===== src/rtl/imem_pkg.sv =====
// Shared types and sizes for the instruction-memory arbiter.
package imem_pkg;

    localparam int unsigned IMEM_DEPTH  = 256;
    localparam int unsigned IMEM_IDX_W  = $clog2(IMEM_DEPTH);
    localparam int unsigned IMEM_DATA_W = 32;

    // Requester that owns the read response currently in flight
    typedef enum logic {
        OWN_FETCH = 1'b0,
        OWN_DBG   = 1'b1
    } owner_e;

endpackage


===== src/rtl/imem_starve_cnt.sv =====
// Saturating count of consecutive cycles a pending debug request has been denied.
module imem_starve_cnt #(
    parameter int unsigned MAX_WAIT = 4
) (
    input  logic clk,
    input  logic rst_n,
    input  logic d_req,
    input  logic d_gnt,
    output logic at_max_c
);

    localparam int unsigned CNT_W = $clog2(MAX_WAIT + 1);

    logic [CNT_W-1:0] cnt_q;
    logic [CNT_W-1:0] cnt_d;

    // Clear on grant or when no debug request is pending; otherwise count up to MAX_WAIT
    always_comb begin
        cnt_d = cnt_q;
        if (!d_req || d_gnt) begin
            cnt_d = '0;
        end else if (cnt_q != CNT_W'(MAX_WAIT)) begin
            cnt_d = cnt_q + CNT_W'(1);
        end
    end

    always_ff @(posedge clk or negedge rst_n) begin
        if (!rst_n) begin
            cnt_q <= '0;
        end else begin
            cnt_q <= cnt_d;
        end
    end

    assign at_max_c = (cnt_q == CNT_W'(MAX_WAIT));

endmodule


===== src/rtl/imem_arbiter.sv =====
// Arbitrates a fetch port and a debug/loader port onto one synchronous
// instruction-memory port, routing each 1-cycle-latency read back to its requester.
module imem_arbiter
    import imem_pkg::*;
#(
    parameter int unsigned DEPTH    = IMEM_DEPTH,
    parameter int unsigned MAX_WAIT = 4
) (
    input  logic                     clk,
    input  logic                     rst_n,
    input  logic                     f_req,
    input  logic [31:0]              f_addr,
    output logic                     f_gnt,
    output logic                     f_rvalid,
    output logic [31:0]              f_rdata,
    input  logic                     d_req,
    input  logic                     d_we,
    input  logic [31:0]              d_addr,
    input  logic [31:0]              d_wdata,
    output logic                     d_gnt,
    output logic                     d_rvalid,
    output logic [31:0]              d_rdata,
    output logic                     mem_en,
    output logic                     mem_we,
    output logic [$clog2(DEPTH)-1:0] mem_addr,
    output logic [31:0]              mem_wdata,
    input  logic [31:0]              mem_rdata
);

    localparam int unsigned IDX_W = $clog2(DEPTH);

    logic        starved_c;
    logic        d_win_c;
    logic        rd_pend_q;
    logic        rd_pend_d;
    owner_e      owner_q;
    owner_e      owner_d;
    logic [31:0] f_rdata_q;
    logic [31:0] f_rdata_d;
    logic [31:0] d_rdata_q;
    logic [31:0] d_rdata_d;

    // Byte offset and bits above the word index are dropped, so addresses wrap
    logic unused_addr_bits;
    assign unused_addr_bits = ^{f_addr[31:IDX_W+2], f_addr[1:0],
                                d_addr[31:IDX_W+2], d_addr[1:0]};

    imem_starve_cnt #(
        .MAX_WAIT (MAX_WAIT)
    ) u_starve_cnt (
        .clk      (clk),
        .rst_n    (rst_n),
        .d_req    (d_req),
        .d_gnt    (d_gnt),
        .at_max_c (starved_c)
    );

    // Grants are issued in the request cycle; rst_n gates them so nothing reaches memory in reset
    always_comb begin
        d_win_c   = d_req && (!f_req || starved_c);
        f_gnt     = rst_n && f_req && !d_win_c;
        d_gnt     = rst_n && d_win_c;
        mem_en    = f_gnt || d_gnt;
        mem_we    = d_gnt && d_we;
        mem_addr  = '0;
        mem_wdata = '0;
        if (d_gnt) begin
            mem_addr = d_addr[IDX_W+1:2];
        end else if (f_gnt) begin
            mem_addr = f_addr[IDX_W+1:2];
        end
        if (mem_we) begin
            mem_wdata = d_wdata;
        end

        f_rvalid = rd_pend_q && (owner_q == OWN_FETCH);
        d_rvalid = rd_pend_q && (owner_q == OWN_DBG);
        f_rdata  = f_rvalid ? mem_rdata : f_rdata_q;
        d_rdata  = d_rvalid ? mem_rdata : d_rdata_q;

        rd_pend_d = f_gnt || (d_gnt && !d_we);
        owner_d   = owner_q;
        if (d_gnt) begin
            owner_d = OWN_DBG;
        end else if (f_gnt) begin
            owner_d = OWN_FETCH;
        end
        f_rdata_d = f_rdata;
        d_rdata_d = d_rdata;
    end

    always_ff @(posedge clk or negedge rst_n) begin
        if (!rst_n) begin
            rd_pend_q <= 1'b0;
            owner_q   <= OWN_FETCH;
            f_rdata_q <= '0;
            d_rdata_q <= '0;
        end else begin
            rd_pend_q <= rd_pend_d;
            owner_q   <= owner_d;
            f_rdata_q <= f_rdata_d;
            d_rdata_q <= d_rdata_d;
        end
    end

endmodule


===== config.mk =====
export PLATFORM = ihp-sg13g2
export DESIGN_NAME = imem_arbiter
export DESIGN_NICKNAME = d
export VERILOG_FILES = /design/src/rtl/imem_pkg.sv /design/src/rtl/imem_starve_cnt.sv /design/src/rtl/imem_arbiter.sv
export SDC_FILE = /design/constraint.sdc
export NUM_CORES = 1
export LEC_CHECK = 0
export BUFFER_PORTS_ARGS = -buffer_cell sg13g2_buf_2
export CAP_MARGIN = 20
export CORE_AREA = 22 22 137 140
export DETAILED_ROUTE_END_ITERATION = 8
export DIE_AREA = 0 0 159 162
export GPL_TIMING_DRIVEN = 0
export PLACE_DENSITY_LB_ADDON = 0.3
export SLEW_MARGIN = 20
export SYNTH_ARGS = -nofsm -noshare
export SYNTH_HDL_FRONTEND = slang
export SYNTH_SLANG_ARGS = --single-unit
export TNS_END_PERCENT = 100

===== constraint.sdc =====
create_clock -name clk -period 1.18 [get_ports clk]
set_input_delay 0 -clock clk [delete_from_list [all_inputs] [get_ports clk]]
set_output_delay 0 -clock clk [all_outputs]
set_load 0.02 [all_outputs]

==> results of run 1 <==
[kinds of logic after synthesis]
group,count (synthesis)
AO/OA/AOI/OAI,12
XOR/XNOR,2
buffers and inverters,27
flip-flops,69
multiplexers,64
AND/OR/NAND/NOR,53
[per-layer routing]
metal   vias to the layer above  track usage  part of all wire
Metal1                     1406            -                 -
Metal3                       73        0.147              0.46
Metal2                     1280        0.220              0.51
Metal5                        -            0           0.00085
Metal4                        2            0             0.025
[sequential cells by signal, summed over array words and instances (netlist names)]
register and flops:
d_rdata_q 32, owner_q 1, u_starve_cnt.cnt_q 3, f_rdata_q 32
rd_pend_q 1
[synth_stat cells (2+ instances only)]
cell type	instances
a21o_1	2
and2_1	32
buf_1	5
buf_2	3
buf_8	3
dfrbpq_1	69
inv_1	14
mux2_1	64
nand2_1	12
nand2b_1	2
nor3_1	2
o21ai_1	8
[power groups by stage]
stage               Combinational (mW)  Clock, mW  Sequential [mW]
finish                            2.10       1.69             4.07
global route                      2.23       1.82             4.10
CTS                               2.00       1.73             4.07
detailed placement                1.71          0             4.10
global placement                  1.66          0             4.08
floorplan                        0.936          0             4.05
[critical path: cells and delay by family, from the launching register on]
| kind | cells | cell delay, ps |
|---|---|---|
| buf+inv | 4 | 340 |
| simple gates | 3 | 320 |
| flops | 1 | 190 |
| compound gates | 1 | 80 |
[layout make-up]
cell class                      instances  area, um2  share of cell area
Timing Repair Buffer                  277       3620               0.380
Sequential cell                        69       3380               0.355
Multi-Input combinational cell        131       1820               0.191
Clock buffer                           17        392              0.0411
Buffer                                  8        165              0.0173
Inverter                               15       87.1             0.00914
Clock inverter                         11       59.9             0.00628
[what timing repair did]
action,in CTS,in global routing
pin swaps,33,8
endpoints found under the hold margin,69,0
hold buffers,35,0
setup endpoints to repair,123,92
setup buffers,20,4
gates resized for setup,84,28
[through the flow]
step	power [mW]	std cells	util	setup slack, ps
2_1_floorplan	4.99	227	-	276
3_3_place_gp	5.74	421	0.532	-441
6_report	7.86	528	0.709	-96.2
3_5_place_dp	5.81	445	0.545	-203
5_1_grt	8.15	528	0.709	-174
4_1_cts	7.80	525	0.692	-98.0
[worst paths after layout]
path                                                   start                      end  slack, ps  cells after the start
max                        u_starve_cnt.cnt_q[2]$_DFFE_PN0P_            mem_wdata[30]       -100                      8
max in group asynchronous                              rst_n  d_rdata_q[29]$_DFF_PN0_        570                      4
min                                                    rst_n   f_rdata_q[9]$_DFF_PN0_         50                      2
min in group clk                                 d_wdata[23]            mem_wdata[23]        220                      3
min reg2reg                          f_rdata_q[21]$_DFF_PN0_  f_rdata_q[21]$_DFF_PN0_        320                      1
max reg2reg                              owner_q$_DFFE_PN0P_  f_rdata_q[20]$_DFF_PN0_        190                      6
==> flow_metrics.tcl, run 1 <==
set metrics [dict create \
    crit_chain "nor2b_2 > a21oi_2 > nor3_2 > buf_8 > buf_8 > buf_16 > and2_1 > buf_8" \
    switchingPower_mw 1.77 \
    synthesis.area_um2 5400 \
    antenna_found_initial 0 \
    grt_usage 0.0895 \
    grt_pass1_vias 2971 \
    synth_top_flop_cell "dfrbpq_1" \
    slowest_stage "dfrbpq_2" \
    grt_pass1_wl_mm 24.7 \
    maxCapViolCount 0 \
    final_common_cell "buf_2" \
    synth_top_area_share 0.626 \
    grt_max_degree 17 \
    area_growth_pct 76.5 \
    dieArea_um2 25800 \
    synthMuxAreaShare 0.215 \
    final_cell_mix "buf_2, buf_8, dfrbpq_1" \
    gr-total-overflow 0 \
    worst_slack_ps -96.2 \
    htreeDepth 4 \
    rsz0062_at_grt "true" \
    slew_headroom 0.906 \
    drive_above_1_share 0.487 \
    synth_cell_types 23 \
    core_area_um2 13400 \
    hp-class "in -> async" \
    vias 2761 \
    path_max_fanout 8 \
    timing.setup.tns_ps -2110 \
    synth_compound_area_frac 0.0225 \
    fin_area_um2 9530 \
    yosys.area_share.simple 0.0877 \
    rows 31 \
    period_needed_ps 1280 \
    drv_fanout 1 \
    die_w_um 159 \
    firstDrtPassIters 4 \
    ir_worst_vdd_uv 9950 \
    syn_area_per_cell_um2 23.8 \
    place.gp.congestion 0.657 \
    pwr-share-clk 0.215 \
    cts_root_buffer "buf_4" \
    antenna-diode-count 0 \
    yosysWarnings 1 \
    synth_comb_area_leader "multiplexers" \
    slowest_delay_ps 190 \
    setup_viol 49 \
    p_leak_nw 366 \
    start_util 0.402 \
    routed_wl_mm 17.6 \
    finalHoldWorstSlack_ps 45.8 \
    synth-seq-cells 69 \
    critPathArrivalTime_ps 1280 \
    p_per_area_nw_per_um2 825 \
    numCtsBuffers 17 \
    outcome "complete, but fails checks" \
    tightest_slew_ps 236 \
    drc 0 \
    path_class "reg -> out" \
    nets 652 \
    cts.clk_slew.worst_paths_ps 30 \
    placedInstanceArea_um2 7330 \
    fmax_mhz 784 \
    syn-instance-count 227 \
    drv_slew 0 \
    p_int_mw 6.09 \
    crit_required_ps 1180 \
    synth_xor_area_frac 0.00538 \
    wl_metal4_um 447 \
    period_share 1.08 \
    via_per_inst 5.23 \
    cpMostUsedCell "buf_8" \
    power_frac_seq 0.518 \
    wl_metal3_mm 8.09 \
    power_frac_comb 0.267 \
    wl_metal2_mm 9.03 \
    yosys.area.top_type "dfrbpq_1" \
    fill_cells 544 \
    swShare 0.226 \
    clockBufferDepth 2 \
    drtIter0Drc 118 \
    syn_nets 360 \
    hpwl_mm 12.3 \
    cts_tree "done" \
    clock_latency_ps 330 \
    ys_seq_area_frac 0.626 \
    ant_nets 0 \
    critPathLaunchType "flip-flop" \
    n_tap_cell 0 \
    synth_area_leaders "dfrbpq_1, mux2_1, and2_1" \
    drt-wirelength-per-cell_um 33.3 \
    finalHoldViolCount 0 \
    io_pins 243 \
    die_h_um 162 \
    violations "fanout limit, setup timing" \
    clock-sinks 69 \
    finClkSkew_ps 4.62 \
    port_buffers 194 \
    endpoint_kind "output pin" \
]
Note: power is estimated with default switching activity, not from simulation.
==> run 2: changes to the inputs <==
--- a/config.mk
+++ b/config.mk
@@ -7,9 +7,9 @@
 export LEC_CHECK = 0
 export BUFFER_PORTS_ARGS = -buffer_cell sg13g2_buf_2
 export CAP_MARGIN = 20
-export CORE_AREA = 22 22 137 140
+export CORE_AREA = 22 22 132 135
 export DETAILED_ROUTE_END_ITERATION = 8
-export DIE_AREA = 0 0 159 162
+export DIE_AREA = 0 0 154 157
 export GPL_TIMING_DRIVEN = 0
 export PLACE_DENSITY_LB_ADDON = 0.3
 export SLEW_MARGIN = 20
==> constraint.sdc (replaced) <==
create_clock -name clk -period 1.54 [get_ports clk]
set_input_delay 0 -clock clk [delete_from_list [all_inputs] [get_ports clk]]
set_output_delay 0 -clock clk [all_outputs]
set_load 0.01 [all_outputs]
==> run 2 against run 1 <==
The run ends with fanout limit unresolved; non-clock buffer count shrank 18; sequential cell count is the same; design area shrank 12%; hold slack gained 72 ps; sequential power shrank 24%; combinational power shrank 44%; critical path depth shrank 3; final cell count shrank 3.4%; count of clock-buffer cells in the layout is the same; largest cell class is now flip-flops and latches.
==> flow_metrics.tcl, run 2 (synthesis results as in run 1) <==
set metrics [dict create \
    outcome "complete, but fails checks" \
    violations "fanout limit" \
    hpwl_mm 12.0 \
    io_pins 243 \
    worst-r2r-setup-slack_ps 430 \
    dieArea_um2 24200 \
    fin_area_um2 8390 \
    p_per_area_nw_per_um2 667 \
    drtIter0Drc 89 \
    place.gp.congestion 0.639 \
    timing.setup.tns_ps 0 \
    finalCoreUtilization 0.696 \
    via_per_inst 5.06 \
    placedInstanceArea_um2 7330 \
    cts_tree "done" \
    hp-class "in -> async" \
    grt_max_degree 17 \
    setup_viol 0 \
    place_inst 445 \
    slew_headroom 0.894 \
    critPathLaunchType "flip-flop" \
    instances_no_fill 510 \
    rsz0062_at_grt "false" \
    drc 0 \
    port_buffers 194 \
    drive_above_1_share 0.445 \
    clock_latency_ps 330 \
    die_h_um 157 \
    p_int_mw 4.47 \
    crit_required_ps 1540 \
    worst_slack_ps 116 \
    finalHoldViolCount 0 \
    power_frac_seq 0.557 \
    antenna_found_initial 0 \
    wl_metal2_mm 8.22 \
    start_util 0.448 \
    routed_wl_mm 15.4 \
    grt_usage 0.0882 \
    period_needed_ps 1420 \
    path_max_fanout 8 \
    gr-total-overflow 0 \
    clockBufferDepth 2 \
    rows 29 \
    grt_pass1_wl_mm 22.5 \
    drt-wirelength-per-cell_um 30.2 \
    power_frac_comb 0.209 \
    firstDrtPassIters 4 \
    top_layer "Metal4" \
    fill_cells 533 \
    path_class "reg -> out" \
    vias 2579 \
    cts.clk_slew.worst_paths_ps 30 \
    fmax_mhz 702 \
    final_cell_mix "buf_2, dfrbpq_1, mux2_1" \
    maxCapViolCount 0 \
    pwr-share-clk 0.234 \
    htreeDepth 4 \
    endpoint_kind "output pin" \
    period_share 0.925 \
    antenna-diode-count 0 \
    finClkSkew_ps 5.59 \
    switchingPower_mw 1.12 \
    n_tap_cell 0 \
    cts_root_buffer "buf_4" \
    top_regs "d_rdata_q (32), f_rdata_q (32), u_starve_cnt.cnt_q (3)" \
    numCtsBuffers 17 \
    die_w_um 154 \
    core_area_um2 12000 \
    ant_nets 0 \
    clock-sinks 69 \
    area_growth_pct 55.5 \
    p_leak_nw 309 \
    wl_metal3_mm 7.07 \
    nets 634 \
    tightest_slew_ps 265 \
    critPathArrivalTime_ps 1420 \
    dp_slack_ps 77.8 \
    grt_pass1_vias 2885 \
    ir_worst_vdd_uv 8970 \
    final_common_cell "buf_2" \
    swShare 0.201 \
    drv_fanout 1 \
    drv_slew 0 \
    wl_metal4_um 115 \
]
## run 2: per-layer routing
metal | track usage | vias up
Metal1 | - | 1367
Metal2 | 0.217 | 1190
Metal3 | 0.145 | 22
Metal4 | 0 | 0
Metal5 | 0 | -
## run 2: layout make-up
type / instances / area (um2) / share of cell area
Sequential cell: 69 / 3380 / 0.403
Buffer: 12 / 149 / 0.0177
Clock inverter: 11 / 59.9 / 0.00714
Clock buffer: 17 / 392 / 0.0467
Timing Repair Buffer: 255 / 2540 / 0.303
Inverter: 15 / 83.5 / 0.00995
Multi-Input combinational cell: 131 / 1790 / 0.213
## run 2: worst max-delay path, stage by stage, from the launching register on
cell and delay [ps]:
dfrbpq_1 190, nand2_1 210, buf_1 160, buf_1 220
mux2_1 210, buf_2 100
## run 2: final timing paths
| path | from | end | depth (start not counted) |
|---|---|---|---|
| worst max-delay path | owner_q$_DFFE_PN0P_ | d_rdata[7] | 5 |
| worst min-delay path | rst_n | u_starve_cnt.cnt_q[1]$_DFFE_PN0P_ | 3 |
| worst max register to register | owner_q$_DFFE_PN0P_ | d_rdata_q[7]$_DFF_PN0_ | 4 |
| worst min register to register | f_rdata_q[28]$_DFF_PN0_ | f_rdata_q[28]$_DFF_PN0_ | 1 |
| max in group asynchronous | rst_n | f_rdata_q[1]$_DFF_PN0_ | 5 |
| min in group clk | d_wdata[14] | mem_wdata[14] | 3 |
## run 2: per-stage QoR
step	power (mW)	hold WS, ps
floorplan	3.63	70.7
global placement	4.21	196
detailed placement	4.25	197
CTS	5.62	126
global route	5.83	151
finish	5.60	118
## run 2: power groups by stage
stage	clock network, mW	logic, mW	registers, mW
floorplan	0	0.528	3.11
global placement	0	1.08	3.13
detailed placement	0	1.11	3.14
CTS	1.32	1.18	3.12
global route	1.42	1.27	3.14
finish	1.31	1.17	3.11
## run 2: repair_timing
| item | in CTS | in global routing |
|---|---|---|
| setup buffers | 0 | 2 |
| gates resized for setup | 0 | 3 |
| hold buffers | 35 | 0 |
| setup endpoints to repair | 0 | 46 |
| hold endpoints to repair | 69 | 0 |
==> run 3: changes to the inputs <==
--- a/config.mk
+++ b/config.mk
@@ -7,11 +7,14 @@
 export LEC_CHECK = 0
 export BUFFER_PORTS_ARGS = -buffer_cell sg13g2_buf_2
 export CAP_MARGIN = 20
-export CORE_AREA = 22 22 132 135
+export CELL_PAD_IN_SITES_DETAIL_PLACEMENT = 2
+export CELL_PAD_IN_SITES_GLOBAL_PLACEMENT = 2
+export CORE_AREA = 22 22 162 165
 export DETAILED_ROUTE_END_ITERATION = 8
-export DIE_AREA = 0 0 154 157
+export DIE_AREA = 0 0 184 187
 export GPL_TIMING_DRIVEN = 0
 export PLACE_DENSITY_LB_ADDON = 0.3
+export SETUP_SLACK_MARGIN = 0.5
 export SLEW_MARGIN = 20
 export SYNTH_ARGS = -nofsm -noshare
 export SYNTH_HDL_FRONTEND = slang
==> run 3 against run 2 <==
The flow still finishes with violations (fanout limit); combinational power rose by 29%; final cell count is 14% higher; first-iteration DRC count down 13%; count of clock-buffer cells in the layout stayed put; register-to-register slack better by 60 ps; hold slack lost 61 ps; sequential cell count stayed put; non-clock buffer count is 73 higher; die area up 42%; maximum frequency is 16% higher; core utilization shrank 18 points; sequential share of layout area shrank 7.0 points; critical path type unchanged; largest cell class is now buffers; largest power group unchanged.
==> flow_metrics.tcl, run 3 (synthesis results as in run 1) <==
set metrics [dict create \
    clock_latency_ps 290 \
    p_leak_nw 687 \
    hp-class "in -> async" \
    instances_no_fill 583 \
    finalHoldViolCount 0 \
    port_buffers 194 \
    cts.clk_slew.worst_paths_ps 30 \
    tightest_slew_ps 229 \
    setup_viol 0 \
    grt_pass1_vias 3290 \
    drt-wirelength-per-cell_um 33.9 \
    fill_cells 1157 \
    grt_usage 0.0760 \
    grt_max_degree 17 \
    place_inst 443 \
    ant_nets 0 \
    finalCoreUtilization 0.521 \
    antenna-diode-count 0 \
    grt_pass1_wl_mm 27.5 \
    dp_slack_ps 95.3 \
    drc 0 \
    dieArea_um2 34400 \
    antenna_found_initial 0 \
    timing.setup.tns_ps 0 \
    die_w_um 184 \
    clockBufferDepth 2 \
    wl_metal4_um 70 \
    core_area_um2 19500 \
    period_needed_ps 1230 \
    hpwl_mm 14.4 \
    finClkSkew_ps 2.61 \
    p_per_area_nw_per_um2 674 \
    drv_fanout 1 \
    via_per_inst 4.91 \
    pwr-share-clk 0.324 \
    drv_slew 0 \
    outcome "complete, but fails checks" \
    power_frac_comb 0.220 \
    power_frac_seq 0.456 \
    slowest_delay_ps 180 \
    period_share 0.798 \
    violations "fanout limit" \
    ir_worst_vdd_uv 11300 \
    fin_area_um2 10200 \
    path_class "reg -> out" \
    wl_metal2_mm 10.1 \
    final_common_cell "buf_2" \
    cts_tree "done" \
    die_h_um 187 \
    io_pins 243 \
    start_util 0.276 \
    swShare 0.202 \
    gr-total-overflow 0 \
    numCtsBuffers 17 \
    critPathLaunchType "flip-flop" \
    crit_chain "nor2b_2 > a21oi_2 > nor3_2 > buf_2 > buf_8 > buf_8 > and2_1 > buf_2" \
    drtIter0Drc 77 \
    multi_input_area_um2 1800 \
    slew_headroom 0.908 \
    nets 707 \
    worst_slack_ps 311 \
    rows 37 \
    wl_metal3_mm 9.52 \
    rsz0062_at_grt "true" \
    power_mw 6.86 \
    area_growth_pct 88.4 \
    top_regs "d_rdata_q (32), f_rdata_q (32), u_starve_cnt.cnt_q (3)" \
    clock-sinks 69 \
    htreeDepth 4 \
    crit_required_ps 1540 \
    seq_area_um2 3380 \
    drive_above_1_share 0.455 \
    vias 2865 \
    routed_wl_mm 19.7 \
    firstDrtPassIters 4 \
    slowest_stage "dfrbpq_1" \
    critPathArrivalTime_ps 1230 \
    n_tap_cell 0 \
    switchingPower_mw 1.38 \
    p_int_mw 5.47 \
    finalHoldWorstSlack_ps 56.9 \
    endpoint_kind "output pin" \
    worst-r2r-setup-slack_ps 490 \
    final_cell_mix "buf_2, dfrbpq_1, buf_1" \
    path_max_fanout 8 \
    maxCapViolCount 0 \
    cts_root_buffer "buf_8" \
    placedInstanceArea_um2 7320 \
    fmax_mhz 814 \
    place.gp.congestion 0.644 \
]
==> run 3: path summary, 6_finish.rpt <==
| path | end | start | cells after the start |
|---|---|---|---|
| min reg2reg | d_rdata_q[29]$_DFF_PN0_ | d_rdata_q[29]$_DFF_PN0_ | 1 |
| min | f_rdata_q[7]$_DFF_PN0_ | rst_n | 2 |
| max reg2reg | f_rdata_q[20]$_DFF_PN0_ | owner_q$_DFFE_PN0P_ | 8 |
| max in group asynchronous | f_rdata_q[24]$_DFF_PN0_ | rst_n | 4 |
| min in group clk | mem_wdata[7] | d_wdata[7] | 3 |
| max | mem_wdata[19] | u_starve_cnt.cnt_q[2]$_DFFE_PN0P_ | 8 |
==> run 3: area by class of cell <==
cell class / count / share of cell area
clock inverter: 11 / 0.00589
clock buffer: 17 / 0.0737
multi-input combinational: 131 / 0.177
inverter: 15 / 0.00928
sequential: 69 / 0.333
timing repair buffer: 328 / 0.365
buffer: 12 / 0.0362
==> run 3: worst max-delay path, delay by kind of cell (launching register included) <==
kind / cells / cell delay, ps
buf+inv: 4 / 370
compound gates: 1 / 80
flops: 1 / 180
simple gates: 3 / 310
==> run 3: what timing repair did <==
action / in CTS / in global routing
endpoints found under the hold margin: 68 / 0
endpoints found under the setup margin: 157 / 110
gates resized for setup: 86 / 16
hold buffers: 35 / 0
gates cloned: 0 / 0
pin swaps: 34 / 9
setup buffers: 52 / 25
==> run 3: metal layers <==
layer | part of all wire | track usage
Metal5 | 0 | 0
Metal3 | 0.48 | 0.132
Metal4 | 0.0035 | 0
Metal2 | 0.51 | 0.177
==> run 3: power by group through the flow <==
stage	logic (mW)	clock network, mW	registers, mW
after floorplan	0.528	0	3.11
after global placement	1.11	0	3.13
after detailed placement	1.15	0	3.14
after CTS	1.43	2.24	3.12
after global routing	1.64	2.33	3.16
final	1.51	2.22	3.13
